### config.mk
export PLATFORM = asap7
export DESIGN_NAME = debounced_counter_bank
export DESIGN_NICKNAME = d
export VERILOG_FILES = /design/src/rtl/debounced_counter_bank.sv
export SDC_FILE = /design/constraint.sdc
export NUM_CORES = 1
export LEC_CHECK = 0
export BUFFER_PORTS_ARGS = -buffer_cell BUFx2_ASAP7_75t_R
export CELL_PAD_IN_SITES_DETAIL_PLACEMENT = 1
export CELL_PAD_IN_SITES_GLOBAL_PLACEMENT = 1
export CORE_MARGIN = 1
export CORE_UTILIZATION = 45
export CORNER = TC
export DETAILED_ROUTE_END_ITERATION = 8
export GPL_ROUTABILITY_DRIVEN = 0
export PLACE_DENSITY = 0.77
export SYNTH_ARGS = -nofsm -noshare
export SYNTH_HDL_FRONTEND = slang
export SYNTH_SLANG_ARGS = --single-unit
### constraint.sdc
# times in ps, capacitances in fF
create_clock -name clk -period 470 [get_ports clk]
set_clock_uncertainty 15 [all_clocks]
set_input_delay 0 -clock clk [delete_from_list [all_inputs] [get_ports clk]]
set_output_delay 0 -clock clk [all_outputs]
set_load 2 [all_outputs]
### src/rtl/debounced_counter_bank.sv
// Multi-channel debounced event counter: per-channel 2-FF sync, 4-state debounce FSM,
// press detector and wrap/saturate counter. Optional auto-repeat via DEBOUNCE_AUTOREPEAT_EN.
module debounced_counter_bank #(
    parameter int unsigned NUM_CH        = 4,
    parameter int unsigned CNT_W         = 4,
    parameter int unsigned DEB_CYCLES    = 500000,
    parameter int unsigned WRAP          = 1,
    parameter int unsigned HOLD_CYCLES   = 50000000,
    parameter int unsigned REPEAT_CYCLES = 10000000
) (
    input  logic                    clk,
    input  logic                    reset_n,
    input  logic [NUM_CH-1:0]       noisy,
    input  logic [NUM_CH-1:0]       clr,
    output logic [NUM_CH-1:0]       debounced,
    output logic [NUM_CH-1:0]       press,
    output logic [NUM_CH*CNT_W-1:0] count,
    output logic [NUM_CH-1:0]       overflow
);

    localparam int unsigned T_MAX_A = (DEB_CYCLES > HOLD_CYCLES) ? DEB_CYCLES : HOLD_CYCLES;
    localparam int unsigned T_MAX   = (T_MAX_A > REPEAT_CYCLES) ? T_MAX_A : REPEAT_CYCLES;
    localparam int unsigned TIMER_W = $clog2(T_MAX + 1);

    typedef enum logic [1:0] {
        IDLE = 2'd0,
        RISE = 2'd1,
        HIGH = 2'd2,
        FALL = 2'd3
    } state_t;

    for (genvar i = 0; i < NUM_CH; i++) begin : g_ch
        state_t             state;
        state_t             state_nxt;
        logic               s1;
        logic               s2;
        logic               deb_q;
        logic               done_c;
        logic               press_c;
        logic               rep_fire_c;
        logic [TIMER_W-1:0] timer;
        logic [CNT_W-1:0]   cnt;
        logic               ovf;
        logic               press_r;

        // Two-flop synchroniser for the asynchronous pin
        always_ff @(posedge clk) begin
            if (!reset_n) begin
                s1 <= 1'b0;
                s2 <= 1'b0;
            end else begin
                s1 <= noisy[i];
                s2 <= s1;
            end
        end

        assign done_c = (timer == TIMER_W'(DEB_CYCLES - 1));

        always_ff @(posedge clk) begin
            if (!reset_n) begin
                state <= IDLE;
            end else begin
                state <= state_nxt;
            end
        end

        always_comb begin
            state_nxt = state;
            case (state)
                IDLE: if (s2) state_nxt = RISE;
                RISE: if (!s2) state_nxt = IDLE; else if (done_c) state_nxt = HIGH;
                HIGH: if (!s2) state_nxt = FALL;
                FALL: if (s2) state_nxt = HIGH; else if (done_c) state_nxt = IDLE;
                default: state_nxt = IDLE;
            endcase
        end

        // Stability timer runs only while a transition is being qualified
        always_ff @(posedge clk) begin
            if (!reset_n) begin
                timer <= '0;
                deb_q <= 1'b0;
            end else begin
                timer <= (state == RISE || state == FALL) ? timer + TIMER_W'(1) : '0;
                deb_q <= debounced[i];
            end
        end

        assign debounced[i] = (state == HIGH) || (state == FALL);

`ifdef DEBOUNCE_AUTOREPEAT_EN
        logic [TIMER_W-1:0] rep_timer;
        logic               repeating;

        // First fire after the hold delay, then every repeat period while held in HIGH
        assign rep_fire_c = (state == HIGH) &&
            (rep_timer == (repeating ? TIMER_W'(REPEAT_CYCLES) : TIMER_W'(HOLD_CYCLES)));

        always_ff @(posedge clk) begin
            if (!reset_n || state != HIGH) begin
                rep_timer <= '0;
                repeating <= 1'b0;
            end else if (rep_fire_c) begin
                rep_timer <= TIMER_W'(1);
                repeating <= 1'b1;
            end else begin
                rep_timer <= rep_timer + TIMER_W'(1);
            end
        end
`else
        assign rep_fire_c = 1'b0;
`endif

        assign press_c = (debounced[i] & ~deb_q) | rep_fire_c;

        // Clear wins over a same-cycle press; a full counter flags overflow
        always_ff @(posedge clk) begin
            if (!reset_n) begin
                cnt     <= '0;
                ovf     <= 1'b0;
                press_r <= 1'b0;
            end else begin
                press_r <= press_c;
                if (clr[i]) begin
                    cnt <= '0;
                    ovf <= 1'b0;
                end else if (press_c) begin
                    if (cnt != {CNT_W{1'b1}}) begin
                        cnt <= cnt + CNT_W'(1);
                    end else begin
                        ovf <= 1'b1;
                        if (WRAP != 0) cnt <= '0;
                    end
                end
            end
        end

        assign press[i]                  = press_r;
        assign overflow[i]               = ovf;
        assign count[i*CNT_W +: CNT_W]   = cnt;
    end

endmodule

======== Yosys cells after proc, flatten, opt, wreduce, memory -nomap -nowiden ========
Cells that the tools add are included.
operators by class
  add/subtract/negate cells ............... 8
  equal/unequal tests ..................... 36
  mux-type cells .......................... 32
  bitwise operators ....................... 13
  reduce and logical (&&, ||, !) cells .... 28
operator list
  kind                                                                count
  26-bit by 1-bit adder with 26-bit output (second input constant)    4
  26-bit by 19-bit == test with 1-bit output (second input constant)  4
  2-bit two-way mux                                                   24
  2-bit one-hot mux with 4 select lines                               4
  3-bit inequality test (second input constant)                       8
  4-bit by 1-bit adder with 4-bit output (second input constant)      4
  2-bit == test (second input constant)                               8
  4-bit two-way mux                                                   4
  2-bit inequality test (second input constant)                       8
  4-bit inequality test (second input constant)                       4
  2-bit AND reduction                                                 8
  4-bit AND reduction                                                 4
  1-bit inverter                                                      9
  2-bit by 1-bit == test with 1-bit output (second input constant)    4
  2-bit zero test                                                     4
  1-bit logical OR                                                    8
  2-bit OR reduction                                                  4
  1-bit AND                                                           4
word-level totals
  bits in registers ....................... 148
  input bits .............................. 10
  output and inout port bits .............. 28
  logic and storage cells ................. 149

======== Depth between registers and ports, before layout ========
  depth after elaboration ................. 4
  depth in mapped cells ................... 7
  mapped depth without buffers ............ 5

======== Least setup slack after synthesis ========
OpenSTA, ideal clock, no wires.
  path kind ............................... reg-to-reg
  from .................................... reg g_ch[1].timer[0]
  to ...................................... reg g_ch[1].timer[25]
  library setup time ...................... 17.3 ps
  data arrival time ....................... 289.1 ps
  data required time ...................... 437.7 ps
  path slack .............................. 148.6 ps
  cell stages (with the launch flop) ...... 8
  path buffers ............................ 2
  clock period less this slack ............ 321.4 ps
  path through ............................ DFFHQNx1 OR5x1 BUFx3 OR4x1 BUFx3 OR4x1 XOR2x2 AND2x2
between the ends
  cells in the longest elaborated chain, start to end .. 1
ends and longest elaborated chain
  element                                   RTL line  source
  start: declaration                        41        logic [TIMER_W-1:0] timer;
  start signal: assignment                  84        timer <= (state == RISE || state == FALL) ? timer + TIMER_W'(1) : '0;
  26-bit by 1-bit adder with 26-bit output  84
No other way between the ends.
A chain may end at the register's enable or synchronous reset.

======== Final worst setup path ========
  from .................................... reg g_ch[3].timer[0]
  to ...................................... reg g_ch[3].timer[21]
between the ends
  cells in the longest elaborated chain, start to end .. 1
ends and longest elaborated chain
  element                                   RTL line
  start: declaration                        41
  start signal: assignment                  84
  26-bit by 1-bit adder with 26-bit output  84
No other way between the ends.

==> reports/metrics.yaml <==
synthesis:
  syn_avg_cell_area_um2: 0.135
  synth_top_cell_area_share: 0.477
  synthTopCellsByCount: "DFFHQNx1 (148), AND3x1 (98), NAND2x1 (60), INVx1 (58), OR3x1 (44)"
  netlist_instances: 668
  synth_area_leaders: "DFFHQNx1 (48%), AND3x1 (9.5%), NAND2x1 (5.8%)"
  yosysMostFrequentCell: "DFFHQNx1"
  syn_area_um2: 90.4
  yosysUniqueCellTypes: 25
  ys.flop_type: "DFFHQNx1"
  yosys_warnings: 1
  synth-seq-area-share: 0.477
  yosysTopAreaCell: "DFFHQNx1"
  synth-seq-cells: 148
  async_reset_ff_frac: 0
  syn_nets: 678
critical_path:
  r2r_slack_ps: 111
  timing.rr.start: "g_ch[3].timer[0]$_SDFF_PN0_"
  worstSetupEndpointType: "flop"
  path_max_fanout: 11
  critPathKind: "reg -> reg"
  required_ps: 523
  critPathLaunchType: "flop"
  timing.rr.end: "g_ch[3].timer[21]$_SDFF_PN0_"
  r2r_cells: 5
  arrival_ps: 412
placed_design:
  port_buffers: 37
  dpl.hpwl_um: 1040
timing:
  period_share: 0.764
  fin_tns_setup_ps: 0
  setup_viol: 0
  timing.fmax_mhz: 2790
  final_max_slew_viol_count: 0
  min_period_ps: 359
  relSlewSlack: 0.619
  worstMarginPinSlew_ps: 122
  grt_setup_unrepaired: "no"
  finalHoldViolCount: 0
clock_network:
  clk_latency_ps: 83
  cts_resized: 0
  cts_htree_levels: 4
  cts_num_sinks: 148
  clockBufferDepth: 2
  ctsRootBufferMaster: "BUFx4"
  cts_setup_buffers: 0
  cts_buffers: 17
  cts_tree: "done"
  clkTransAtPathRegs_ps: 15
drt:
  vias: 5717
  totalWireLength_um: 1500
  drc: 0
  antenna_left: 0
  drt_iter0_drc: 122
  wl_per_cell_um: 1.75
  firstDrtPassIters: 2
  viasPerCell: 6.66
cells_and_area:
  utilization: 0.518
  num_antenna_cells: 0
  drive_above_1_share: 0.297
  area_growth_pct: 13.5
  layout.nets: 751
min_path:
  holdPathEnd: "g_ch[1].s1$_SDFF_PN0_"
  hold_start: "noisy[1]"
  hold_path.class: "in -> reg"
  hold_depth: 7
floorplanning:
  start_util: 0.457
  die_w_um: 16.2
  core_area_um2: 198
  io_pins: 38
  die-area_um2: 262
  die_y_um: 16.2
  num_rows: 52
power:
  p_per_area_nw_per_um2: 7310
  p_leak_nw: 95.2
  vdd_ir_drop_max_v: 0.00241
  total_power_w: 0.000750
global_routing:
  grt_first_pass_wirelength_um: 2570
  grt_overflow_total: 0
  grt_max_degree: 25
  grt_pass1_vias: 5830
  grt_usage: 0.0725
flow_run:
  maxCapViolations: 0
outcome:
  status: "finished clean"
-- worst max-delay path: stages, from the launching register on --
cell and delay [ps]:
DFFHQNx1 67, OR5x1 62, OR3x1 63, OR3x1 69, XOR2x2 47, AND2x2 19
-- routing by layer --
layer	routed length, um	track usage
M5	38	0.0216
M2	633	0.158
M4	62	0.0199
M7	0	0
M3	769	0.153
M6	0	0
-- where the power goes --
part	leakage (nW)	internal (W)	switching, W
sequential	32.4	0.000376	0.000000899
combinational	55.1	0.00000785	0.00000697
clock	7.65	0.000216	0.000142
total	95.2	0.000600	0.000150
-- logic make-up after synthesis --
logic type	share of synthesized area
simple gates	0.349
flops	0.477
compound gates	0.0694
xor+xnor	0.0497
buf+inv	0.0544
-- placed cells by master (no fill, tap or decap), types with 9 or more instances in the layout --
| cell type | Yosys | routed |
|---|---|---|
| DFFHQNx1 | 148 | 148 |
| AND3x1 | 98 | 98 |
| BUFx2 | 27 | 89 |
| NAND2x1 | 60 | 60 |
| INVx1 | 58 | 58 |
| OR3x1 | 44 | 44 |
| AND2x2 | 33 | 33 |
| OR4x1 | 30 | 30 |
| OR2x2 | 29 | 29 |
| OAI21x1 | 27 | 27 |
| NOR2x1 | 19 | 19 |
| BUFx10 | 0 | 19 |
| XOR2x2 | 17 | 17 |
| AND4x1 | 16 | 16 |
| XNOR2x2 | 11 | 11 |
| OA211x2 | 9 | 9 |
-- how the worst max path moves through the flow --
stage                                     start                            to  slack, ps  cells past startpoint
finish              g_ch[3].timer[0]$_SDFF_PN0_  g_ch[3].timer[21]$_SDFF_PN0_        111                      5
CTS                 g_ch[3].timer[0]$_SDFF_PN0_  g_ch[3].timer[21]$_SDFF_PN0_        112                      5
global placement    g_ch[0].timer[0]$_SDFF_PN0_  g_ch[0].timer[25]$_SDFF_PN0_        113                      5
floorplan           g_ch[1].timer[0]$_SDFF_PN0_  g_ch[1].timer[25]$_SDFF_PN0_        149                      7
global route        g_ch[3].timer[0]$_SDFF_PN0_  g_ch[3].timer[21]$_SDFF_PN0_        101                      5
detailed placement  g_ch[3].timer[0]$_SDFF_PN0_  g_ch[3].timer[21]$_SDFF_PN0_        112                      5
-- area by class of cell --
cell class | instances | area, um^2
repair buffers | 85 | 6.20
inverters | 58 | 2.54
flip-flops and latches | 148 | 43.2
well taps | 104 | 3.03
clock inverters | 5 | 0.394
clock buffers | 27 | 4.94
fillers | 1292 | 95.3
multi-input cells | 431 | 42.3
-- stage by stage --
stage          cells  hold slack, ps  worst slack, ps  area [um^2]
2_1_floorplan    668           -8.95              149         90.4
3_3_place_gp     778            8.22              113         93.7
3_5_place_dp     778            8.42              112         93.7
4_1_cts          858            2.31              112          103
5_1_grt          858            4.22              101          103
6_report         858            6.15              111          103
-- repair_timing --
item / 4_1_cts / 5_1_grt
endpoints found under the hold margin: 47 / 0
hold buffers: 48 / 0
endpoints found under the setup margin: 0 / 0
-- sequential cells by signal, indices dropped and copies added, names as in the netlist --
signal and flops:
g_ch.ovf 4, g_ch.s1 4, g_ch.state 8, g_ch.cnt 16, g_ch.timer 104, g_ch.s2 4
g_ch.deb_q 4, g_ch.press_r 4
No activity file was read; power rests on OpenSTA's default activity.
